**src/rtl/lv_scan_reg_bist.sv**
```systemverilog
// Scan-register parity BIST: reads every register of the LV scan bank once per pass,
// checks even parity and reports the pass result as an ack burst to the BIST controller.
module lv_scan_reg_bist #(
    parameter int LV_SCAN_REG_NUM = 16,
    parameter int SCAN_REG_DW     = 8
) (
    input  logic                                  i_clk,
    input  logic                                  i_rst,
    input  logic                                  i_bist_scan_reg_req,
    output logic                                  o_scan_reg_bist_ack,
    output logic                                  o_scan_reg_bist_err,
    output logic                                  o_scan_rd_en,
    output logic [$clog2(LV_SCAN_REG_NUM)-1:0]    o_scan_rd_addr,
    input  logic [SCAN_REG_DW-1:0]                i_scan_rd_data,
    input  logic                                  i_scan_rd_par,
    output logic [$clog2(LV_SCAN_REG_NUM)-1:0]    o_scan_err_addr,
    output logic                                  o_scan_busy
);

    localparam int SCAN_ADDR_W = $clog2(LV_SCAN_REG_NUM);
    localparam logic [SCAN_ADDR_W-1:0] LAST_ADDR = SCAN_ADDR_W'(LV_SCAN_REG_NUM - 1);
    localparam logic [SCAN_ADDR_W:0]   RPT_LAST  = (SCAN_ADDR_W + 1)'(LV_SCAN_REG_NUM - 1);
    localparam logic [SCAN_ADDR_W:0]   RPT_SAT   = (SCAN_ADDR_W + 1)'(LV_SCAN_REG_NUM);

    typedef enum logic [2:0] {IDLE, RD, CHK, RPT, GAP} state_t;

    state_t                 state_q, state_d;
    logic [SCAN_ADDR_W-1:0] addr_q, addr_d;
    logic [SCAN_ADDR_W:0]   rpt_cnt_q, rpt_cnt_d;
    logic                   err_q, err_d;
    logic [SCAN_ADDR_W-1:0] err_addr_q, err_addr_d;
    logic                   ack_q, ack_d;
    logic                   err_out_q, err_out_d;
    logic                   rd_en_q, rd_en_d;
    logic [SCAN_ADDR_W-1:0] rd_addr_q, rd_addr_d;
    logic                   busy_q, busy_d;
    logic                   par_fail;

    assign par_fail = (^i_scan_rd_data) != i_scan_rd_par;

    always_ff @(posedge i_clk or posedge i_rst) begin
        if (i_rst) begin
            state_q    <= IDLE;
            addr_q     <= '0;
            rpt_cnt_q  <= '0;
            err_q      <= 1'b0;
            err_addr_q <= '0;
            ack_q      <= 1'b0;
            err_out_q  <= 1'b0;
            rd_en_q    <= 1'b0;
            rd_addr_q  <= '0;
            busy_q     <= 1'b0;
        end else begin
            state_q    <= state_d;
            addr_q     <= addr_d;
            rpt_cnt_q  <= rpt_cnt_d;
            err_q      <= err_d;
            err_addr_q <= err_addr_d;
            ack_q      <= ack_d;
            err_out_q  <= err_out_d;
            rd_en_q    <= rd_en_d;
            rd_addr_q  <= rd_addr_d;
            busy_q     <= busy_d;
        end
    end

    always_comb begin
        state_d    = state_q;
        addr_d     = addr_q;
        rpt_cnt_d  = rpt_cnt_q;
        err_d      = err_q;
        err_addr_d = err_addr_q;
        unique case (state_q)
            IDLE: begin
                if (i_bist_scan_reg_req) begin
                    state_d    = RD;
                    addr_d     = '0;
                    err_d      = 1'b0;
                    err_addr_d = '0;
                end
            end
            RD: begin
                if (!i_bist_scan_reg_req) begin
                    state_d    = IDLE;
                    addr_d     = '0;
                    err_d      = 1'b0;
                    err_addr_d = '0;
                end else begin
                    state_d = CHK;
                end
            end
            CHK: begin
                // An abort discards the partial result rather than reporting it.
                if (!i_bist_scan_reg_req) begin
                    state_d    = IDLE;
                    addr_d     = '0;
                    err_d      = 1'b0;
                    err_addr_d = '0;
                end else begin
                    err_d = err_q | par_fail;
                    if (par_fail && !err_q) begin
                        err_addr_d = addr_q;
                    end
                    if (addr_q == LAST_ADDR) begin
                        state_d   = RPT;
                        rpt_cnt_d = '0;
                    end else begin
                        state_d = RD;
                        addr_d  = addr_q + SCAN_ADDR_W'(1);
                    end
                end
            end
            RPT: begin
                if (rpt_cnt_q == RPT_LAST) begin
                    state_d = GAP;
                end
                if (rpt_cnt_q != RPT_SAT) begin
                    rpt_cnt_d = rpt_cnt_q + (SCAN_ADDR_W + 1)'(1);
                end
            end
            GAP:     state_d = IDLE;
            default: state_d = IDLE;
        endcase
    end

    // Outputs are registered from the next state so they line up with the state they describe.
    always_comb begin
        ack_d     = (state_d == RPT);
        err_out_d = (state_d == RPT) && err_d;
        rd_en_d   = (state_d == RD);
        rd_addr_d = (state_d == RD) ? addr_d : rd_addr_q;
        busy_d    = (state_d != IDLE);
    end

    assign o_scan_reg_bist_ack = ack_q;
    assign o_scan_reg_bist_err = err_out_q;
    assign o_scan_rd_en        = rd_en_q;
    assign o_scan_rd_addr      = rd_addr_q;
    assign o_scan_err_addr     = err_addr_q;
    assign o_scan_busy         = busy_q;

endmodule
```
**config.mk**
```make
export PLATFORM = ihp-sg13g2
export DESIGN_NAME = lv_scan_reg_bist
export DESIGN_NICKNAME = d
export VERILOG_FILES = /design/src/rtl/lv_scan_reg_bist.sv
export SDC_FILE = /design/constraint.sdc
export NUM_CORES = 1
export LEC_CHECK = 0
export ABC_AREA = 1
export BUFFER_PORTS_ARGS = -buffer_cell sg13g2_buf_2
export CORE_MARGIN = 35
export CORE_UTILIZATION = 50
export DETAILED_ROUTE_END_ITERATION = 16
export PLACE_DENSITY = 0.74
export RECOVER_POWER = 25
export REMOVE_ABC_BUFFERS = 1
export SLEW_MARGIN = 20
export SYNTH_ARGS = -nofsm -noshare
export SYNTH_HDL_FRONTEND = slang
export SYNTH_SLANG_ARGS = --single-unit
```
**constraint.sdc**
```tcl
create_clock -name i_clk -period 0.9 [get_ports i_clk]
set_input_delay 0.09 -clock i_clk [delete_from_list [all_inputs] [get_ports i_clk]]
set_output_delay 0.09 -clock i_clk [all_outputs]
set_load 0.01 [all_outputs]
```
== Word-level counts from Yosys, hierarchy flattened ==
Index checks and enable logic that the tools add are counted.

* Register bits: 25
* Word-level logic and storage cells: 62

* Add/sub/neg operators: 2
* Eq/ne operators: 15
* Mux-type cells: 24
* Bitwise gates (word level): 1
* Reduce and logical (&&, ||, !) cells: 10

{| class="wikitable"
|+ Operators by type and width
! operator !! count
|-
| two-way mux 4 bit || 8
|-
| case mux 4 bit (3 select lines) || 2
|-
| two-way mux 5 bit || 3
|-
| case mux 3 bit (4 select lines) || 1
|-
| != test 2 bit, second input constant || 5
|-
| case mux 5 bit (2 select lines) || 1
|-
| == test 3 x 2 -> 1 bit, second input constant || 3
|-
| AND reduction 4 bit || 2
|-
| XOR reduction 8 bit || 1
|-
| == test 3 x 1 -> 1 bit, second input constant || 2
|-
| two-way mux 2 bit || 3
|-
| two-way mux 3 bit || 2
|-
| nonzero test 3 bit || 2
|-
| adder 5 x 1 -> 5 bit, second input constant || 1
|-
| == test 5 x 4 -> 1 bit, second input constant || 1
|-
| != test 5 bit, second input constant || 1
|-
| adder 4 x 1 -> 4 bit, second input constant || 1
|-
| == test 4 bit, second input constant || 1
|-
| zero test 3 bit || 1
|-
| two-way mux 1 bit || 3
|-
| != test 3 bit, second input constant || 1
|-
| case mux 1 bit (3 select lines) || 1
|-
| logical AND 1 bit || 2
|-
| nonzero test 2 bit || 1
|-
| 3 further kinds || 3
|}

== Logic depth before layout (Yosys ltp) ==
Gate-level depths: netlist (run 1).

* Depth in word-level cells: 6
* Mapped depth: 10
* Gate-level depth less buffers: 10

== Least setup slack after synthesis (run 1) ==
No wires, ideal clock.

* Path type: register to register
* Start point: register rpt_cnt_q[2]
* End point: register rd_addr_q[2], in the netlist o_scan_rd_addr[2]
* Data arrival time: 0.845 ns
* Data required time: 0.778 ns
* Path slack: -0.066 ns
* Cell stages (with the launch flop): 10
* Buffers on the path: 0
* Period minus slack after synthesis: 0.966 ns
* Cells stage by stage: dfrbpq_1 inv_8 nor2_2 inv_2 nor3_2 nor2_2 inv_2 nand2_2 nor2_2 mux2_1

* Word-level cells in the longest chain between the ends: 4

{| class="wikitable"
|+ RTL lines
! item !! line !! source
|-
| start, declared || 29 || <nowiki>logic [SCAN_ADDR_W:0] rpt_cnt_q, rpt_cnt_d;</nowiki>
|-
| start signal, assigned || 56 || <nowiki>rpt_cnt_q <= rpt_cnt_d;</nowiki>
|-
| == test 5 x 4 -> 1 bit || 114 || <nowiki>if (rpt_cnt_q == RPT_LAST) begin</nowiki>
|-
| two-way mux 3 bit || 114 ||
|-
| case mux 3 bit (4 select lines) || 73 || <nowiki>unique case (state_q)</nowiki>
|-
| == test 3 x 1 -> 1 bit || - ||
|-
| via rd_en_d || 34 || <nowiki>logic rd_en_q, rd_en_d;</nowiki>
|-
| end signal, assigned || 62 || <nowiki>rd_addr_q <= rd_addr_d;</nowiki>
|-
| end, declared || 35 || <nowiki>logic [SCAN_ADDR_W-1:0] rd_addr_q, rd_addr_d;</nowiki>
|}

The timed path passes the listed nets, and every way through them passes these cells.
A chain may end at the register's enable or synchronous reset.

== Worst setup path after layout (run 1) ==
* Start point: register state_q[2]
* End point: register rd_addr_q[2], in the netlist o_scan_rd_addr[2]

* Elaborated cells on any way between the ends: 9
* Those cells by class: eq/ne: 4; mux: 4; reduce/logical: 1

{| class="wikitable"
|+ RTL lines
! item !! line !! source
|-
| start, declared || 27 || <nowiki>state_t state_q, state_d;</nowiki>
|-
| start signal, assigned || 54 || <nowiki>state_q <= state_d;</nowiki>
|-
| == test 3 x 2 -> 1 bit, or another cell as far along || 73 ||
|-
| case mux 4 bit (3 select lines) (*) || 73 ||
|-
| via addr_d[2] || 28 || <nowiki>logic [SCAN_ADDR_W-1:0] addr_q, addr_d;</nowiki>
|}

Mark *: on every way through the listed nets, which the timed path passes. The rest lies on a longest branch.

==> run metrics, run 1 <==
Final Skew about 0.0084 ns; Setup CP Type reg2reg; initial antenna violation count 0; YS warnings 1; initial DRC count 46; Worst Slack Setup Final -0.117 ns; launching point of the worst reg2reg path state_q[2]; fin. max-slew vios 0; outcome finished with violations; global-route wire length before repair 7.14 mm; ANT cells 0; vias per cell 5.39; pin count of the biggest net entering global routing 9; hold slack final 0.194 ns; gpl congestion between 0.4 and 0.5; Yosys reg bits 25; boundary pin count 24; routed wire length 4.92 mm; insertion delay to the later sink of the worst-skew pair 0.21 ns; Final setup viols 19; Worst EP required slightly below 1 ns; htree depth 2; Core ar. 4320 um2; worst hold-check path type in2async; synthesized area roughly 2300 um2; setup repair after global routing missed its margin yes; Die Width between 100 and 150 um; Fillers 201; crit path time final 1.02 ns; Vias 1197; DRT Pass-1 Iters 4; worst reg2reg path depth 6; fin cells 222; I/O Buffers 23; placed cells about 200; routed len/inst between 20 and 25 um; Detailed Place HPWL 3.48 mm; Synth Instances 138; PwrDens 1000 nW/um2; violations in the final reports negative setup slack; fin area 3010 um2; Metal2 Wirelength 2.63 mm; Max Cap Violations 0; clk slew on worst S/H paths around 0.080 ns; CP Max Fanout 5; critical path capture point type register; layout cell share with drive strength beyond 1 0.342; startpoint types register; Avg Synthesized Cell Area 16.4 um2; area grow syn2layout 32.9%; Critical Path Source state_q[2]; Seq/Total Area, Yosys 0.540; register cell area after layout 1230 um2; Fin. Hold Viols 0; Die ar. 18900 um2; WL Metal4 ~340 um; Critical Path AT 1.11 ns; Worst slew margin 0.913; CTS Buffer Depth 2; Num CTS Buffers 5; CTS tree done; number of distinct library cells after synthesis 22; ANT nets after route 0; area of the multi-input gates 913 um2; Tapcells 0; hold_buf cts 0; period utilization 1.13; Final nets 233; measured slew at the worst slew-check pin 0.218 ns; number of global-route vias before repair 1175; grt total ovfl 0; Clock Sinks 25; Die Span Y between 100 and 150 um; max-fanout violation count 0; Initial Util 0.525; Metal3 wire length 1.96 mm; root buf cell buf_2; dpl cell area 2740 um2; final core utilization 0.697; Leakage 0.102 uW; row count 17; post-route DRC violation count 0; Worst IR Drop VDD 10.7 mV; Fmax about 1000 MHz; Tot GR Track Use 0.0335; setup_tns -1.25 ns
==> worst max-delay path, stage by stage (launching register included) <==
cell and delay (ns):
dfrbpq_2 0.23, nor3_2 0.13, inv_2 0.05, nor2_2 0.13, nand3_1 0.12, o21ai_1 0.11
mux2_1 0.13
==> path summary, 6_finish.rpt <==
kind	end	slack [ns]
setup / recovery	o_scan_rd_addr[2]	-0.12
hold / removal	state_q[1]	0.19
setup reg to reg	o_scan_rd_addr[2]	-0.12
hold reg to reg	o_scan_err_addr[0]	0.31
max in group asynchronous	o_scan_reg_bist_err	0.41
min in group i_clk	state_q[1]	0.21
==> cells in the mapped netlist <==
cell       n  area [um2]
nand2_1   22         160
a21oi_1    3        27.2
nor3_1     3        27.2
mux2_1     2        36.3
inv_1     15        81.6
a22oi_1    1        10.8
xnor2_1    4        58.1
nand2_2    4        43.5
nand2b_1   3        27.2
o21ai_1    9        81.6
nor2_2     9        98.0
nor2_1     2        14.5
nor3_2     3        49.0
inv_2      5        36.3
xor2_1     2        29.0
inv_4      2        21.8
dfrbpq_1  25        1220
inv_8      1        18.1
and2_1     2        18.1
nand3_1   15         136
a21o_1     1        12.7
nand4_1    5        54.4
==> power breakdown <==
| group | total [uW] | switching [uW] | internal [uW] |
|---|---|---|---|
| combinational | 814 | 458 | 356 |
| sequential | 1850 | 79.1 | 1770 |
| clock | 354 | 233 | 122 |
==> flip-flops by register name, indices dropped and copies added, names as in the netlist <==
register / count
o_scan_reg_bist_ack: 1
o_scan_busy: 1
o_scan_err_addr: 4
o_scan_rd_en: 1
rpt_cnt_q: 5
err_q: 1
o_scan_reg_bist_err: 1
addr_q: 4
state_q: 3
o_scan_rd_addr: 4
==> metrics by stage <==
stage	power (uW)	worst slack [ns]
final	3020	-0.117
after global routing	3160	-0.183
after CTS	2980	-0.0947
after detailed placement	2560	-0.106
after global placement	2530	-0.0582
after floorplan	2270	-0.0665
==> repair_timing <==
item,in CTS,in global routing
setup endpoints to repair,16,21
setup buffers,15,7
gates resized for setup,13,11
hold endpoints to repair,0,0
pin swaps,18,14
==> metal layers <==
layer	global-route usage	part of all wire
Metal2	0.0852	0.53
Metal3	0.0524	0.40
Metal5	0	0
Metal4	0	0.068
==> layout make-up <==
cell class	count	share of cell area
sequential	25	0.410
multi-input combinational	90	0.303
clock inverter	3	0.00542
timing repair buffer	76	0.213
clock buffer	5	0.0151
inverter	23	0.0536
==> cell usage in the layout, fill, tap and decap left out, types with 2 or more instances in the layout <==
| cell type | netlist | final |
|---|---|---|
| inv_2 | 5 | 7 |
| nor3_1 | 3 | 2 |
| buf_8 | 0 | 2 |
| nand4_1 | 5 | 5 |
| nor2_2 | 9 | 10 |
| xnor2_1 | 4 | 4 |
| buf_2 | 0 | 37 |
| buf_1 | 0 | 42 |
| nor3_2 | 3 | 4 |
| nand2_2 | 4 | 6 |
| inv_4 | 2 | 2 |
| dfrbpq_1 | 25 | 20 |
| o21ai_1 | 9 | 9 |
| inv_1 | 15 | 16 |
| nand3_1 | 15 | 15 |
| xor2_1 | 2 | 2 |
| mux2_1 | 2 | 2 |
| nand2b_1 | 3 | 2 |
| and2_1 | 2 | 2 |
| dfrbpq_2 | 0 | 5 |
| nand2_1 | 22 | 20 |
| a21oi_1 | 3 | 2 |
==> cells by family (layout without fill, tap and decap cells) <==
| group | count (synthesis) | after routing | share of synthesized area |
|---|---|---|---|
| AND/OR/NAND/NOR | 68 | 68 | 0.277 |
| flip-flops | 25 | 25 | 0.540 |
| buffers and inverters | 23 | 107 | 0.0697 |
| AO/OA/AOI/OAI | 14 | 14 | 0.0584 |
| XOR/XNOR | 6 | 6 | 0.0384 |
| multiplexers | 2 | 2 | 0.0160 |
No activity file was read; power rests on OpenSTA's default activity.
==> run 2, diff against run 1 <==
Settings changed: CORE_UTILIZATION 50 to 55, PLACE_DENSITY 0.74 to 0.77.
Clock period 0.9 ns to 1.1 ns, I/O delays scaled along.
==> run metrics, run 2 (synthesis results as in run 1) <==
Worst slew margin 0.914; Fillers 197; vias per cell 5.47; boundary pin count 24; WL Metal4 51 um; layout cell share with drive strength beyond 1 0.321; Initial Util 0.587; worst hold-check path type in2async; Critical Path AT 1.16 ns; most frequent cells in the layout 30 x buf_2, 22 x dfrbpq_1, 21 x nand2_1; worst reg2reg path depth 9; Detailed Place HPWL between 3 and 4 mm; post-route DRC violation count 0; root buf cell buf_2; Largest register FFs 5; Fin. Hold Viols 0; Worst Slack Setup Final 0.0318 ns; critical-path cell list nand2_2 -> nor2_2 -> inv_2 -> nor3_2 -> nor2_2 -> inv_2 -> nand2_2 -> nor2_2 -> mux2_1; ANT nets after route 0; Die ar. 18000 um2; Worst EP required 1.19 ns; grt total ovfl 0; Leakage between 0.08 and 0.09 uW; Clock Sinks 25; I/O Buffers 23; Most common cell on crit path nor2_2; setup_tns 0 ns; R2R setup slack 0.03 ns; Metal2 Wirelength 2.05 mm; insertion delay to the later sink of the worst-skew pair 0.20 ns; launching point of the worst reg2reg path rpt_cnt_q[1]; routed len/inst around 22 um; PwrDens 861 nW/um2; clk slew on worst S/H paths around 0.070 ns; setup repair after global routing missed its margin yes; fin area 2690 um2; reg2reg end o_scan_rd_addr[3]; critical path capture point type register; DRT Pass-1 Iters 4; area grow syn2layout 18.5%; Metal3 Usage GRT 0.0572; dpl cell area 2530 um2; Tapcells 0; row count 16; Metal3 wire length approximately 2 mm; global-route wire length before repair 6.44 mm; number of global-route vias before repair about 1100; Max stage delay cell, worst path dfrbpq_2; initial DRC count 40; CTS tree done; Core ar. 3860 um2; post-place setup slack about 0.0032 ns; GR Util Metal4 0; crit path time final ~1.1 ns; routed wire length between 4 and 5 mm; measured slew at the worst slew-check pin 0.216 ns; CP Max Fanout 4; CP top delay family simple AND/OR/NAND/NOR gates; commonest non-fill, non-tap cell in the layout buf_2; ANT cells 0; CTS Buffer Depth 2; max incr delay on CP 0.20 ns; outcome finished clean; gpl congestion 0.492; Die Span Y 134 um; startpoint types register; fin. max-slew vios 0; pin count of the biggest net entering global routing 9; most flop-heavy register rpt_cnt_q; Final setup viols 0; register cell area after layout between 1000 and 1500 um2; period utilization 0.971; max-fanout violation count 0; Final Skew 0.00507 ns; Final nets about 200; htree depth 2; Overall Power 2310 uW; initial antenna violation count 0; Worst IR Drop VDD 7.65 mV; Buf/Inv on CP 2; Tot GR Track Use 0.0321; Max Cap Violations 0; area of the multi-input gates 891 um2; Vias roughly 1000; Setup CP Type reg2reg; Die Width 134 um; GR Util Metal2 0.0724; GR peak layer Metal2; Num CTS Buffers 5; Fmax ~940 MHz
-- run 2: cell count changes in the layout (fill, tap and decap cells not counted), moves of 2 or more --
cell and delta:
buf_1 -26, buf_2 -7, buf_8 -2, dfrbpq_1 +2
dfrbpq_2 -2
-- run 2: worst max-delay path by stage --
stage | depth (start not counted) | slack (ns) | from | to
6_report | 9 | 0.03 | rpt_cnt_q[1] | o_scan_rd_addr[3]
5_1_grt | 9 | -0.06 | rpt_cnt_q[0] | o_scan_rd_addr[3]
4_1_cts | 9 | 0.02 | rpt_cnt_q[0] | o_scan_rd_addr[3]
3_5_place_dp | 9 | 0.003 | rpt_cnt_q[0] | o_scan_rd_addr[3]
3_3_place_gp | 7 | 0.08 | state_q[0] | o_scan_reg_bist_err
2_1_floorplan | 9 | 0.13 | rpt_cnt_q[2] | o_scan_rd_addr[2]
-- run 2: metrics by stage --
step	instances	hold WS [ns]	utilization
4_1_cts	179	0.174	0.676
3_5_place_dp	169	0.285	0.656
5_1_grt	187	0.164	0.695
3_3_place_gp	169	0.282	0.656
2_1_floorplan	138	0.277	-
6_report	187	0.174	0.695
-- run 2: what timing repair did --
item | in CTS | in global routing
hold buffers | 0 | 0
pin swaps | 1 | 6
setup buffers | 2 | 8
setup endpoints to repair | 2 | 9
gates resized for setup | 0 | 8
-- run 2: report_power, final --
group | switching, uW | total, uW | internal, uW
combinational | 316 | 514 | 198
clock | 181 | 281 | 99.5
sequential | 67.5 | 1520 | 1450
total | 565 | 2310 | 1750
-- run 2: area by class of cell --
cell class / count / share of cell area
flip-flops and latches: 25 / 0.458
multi-input cells: 90 / 0.332
repair buffers: 41 / 0.128
inverters: 23 / 0.0595
clock buffers: 5 / 0.0169
clock inverters: 3 / 0.00608
-- run 2: routing by layer --
| layer | up-vias | share of wire |
|---|---|---|
| Metal1 | 560 | - |
| Metal2 | 450 | 0.50 |
| Metal3 | 12 | 0.48 |
| Metal4 | 0 | 0.013 |
| Metal5 | - | 0 |
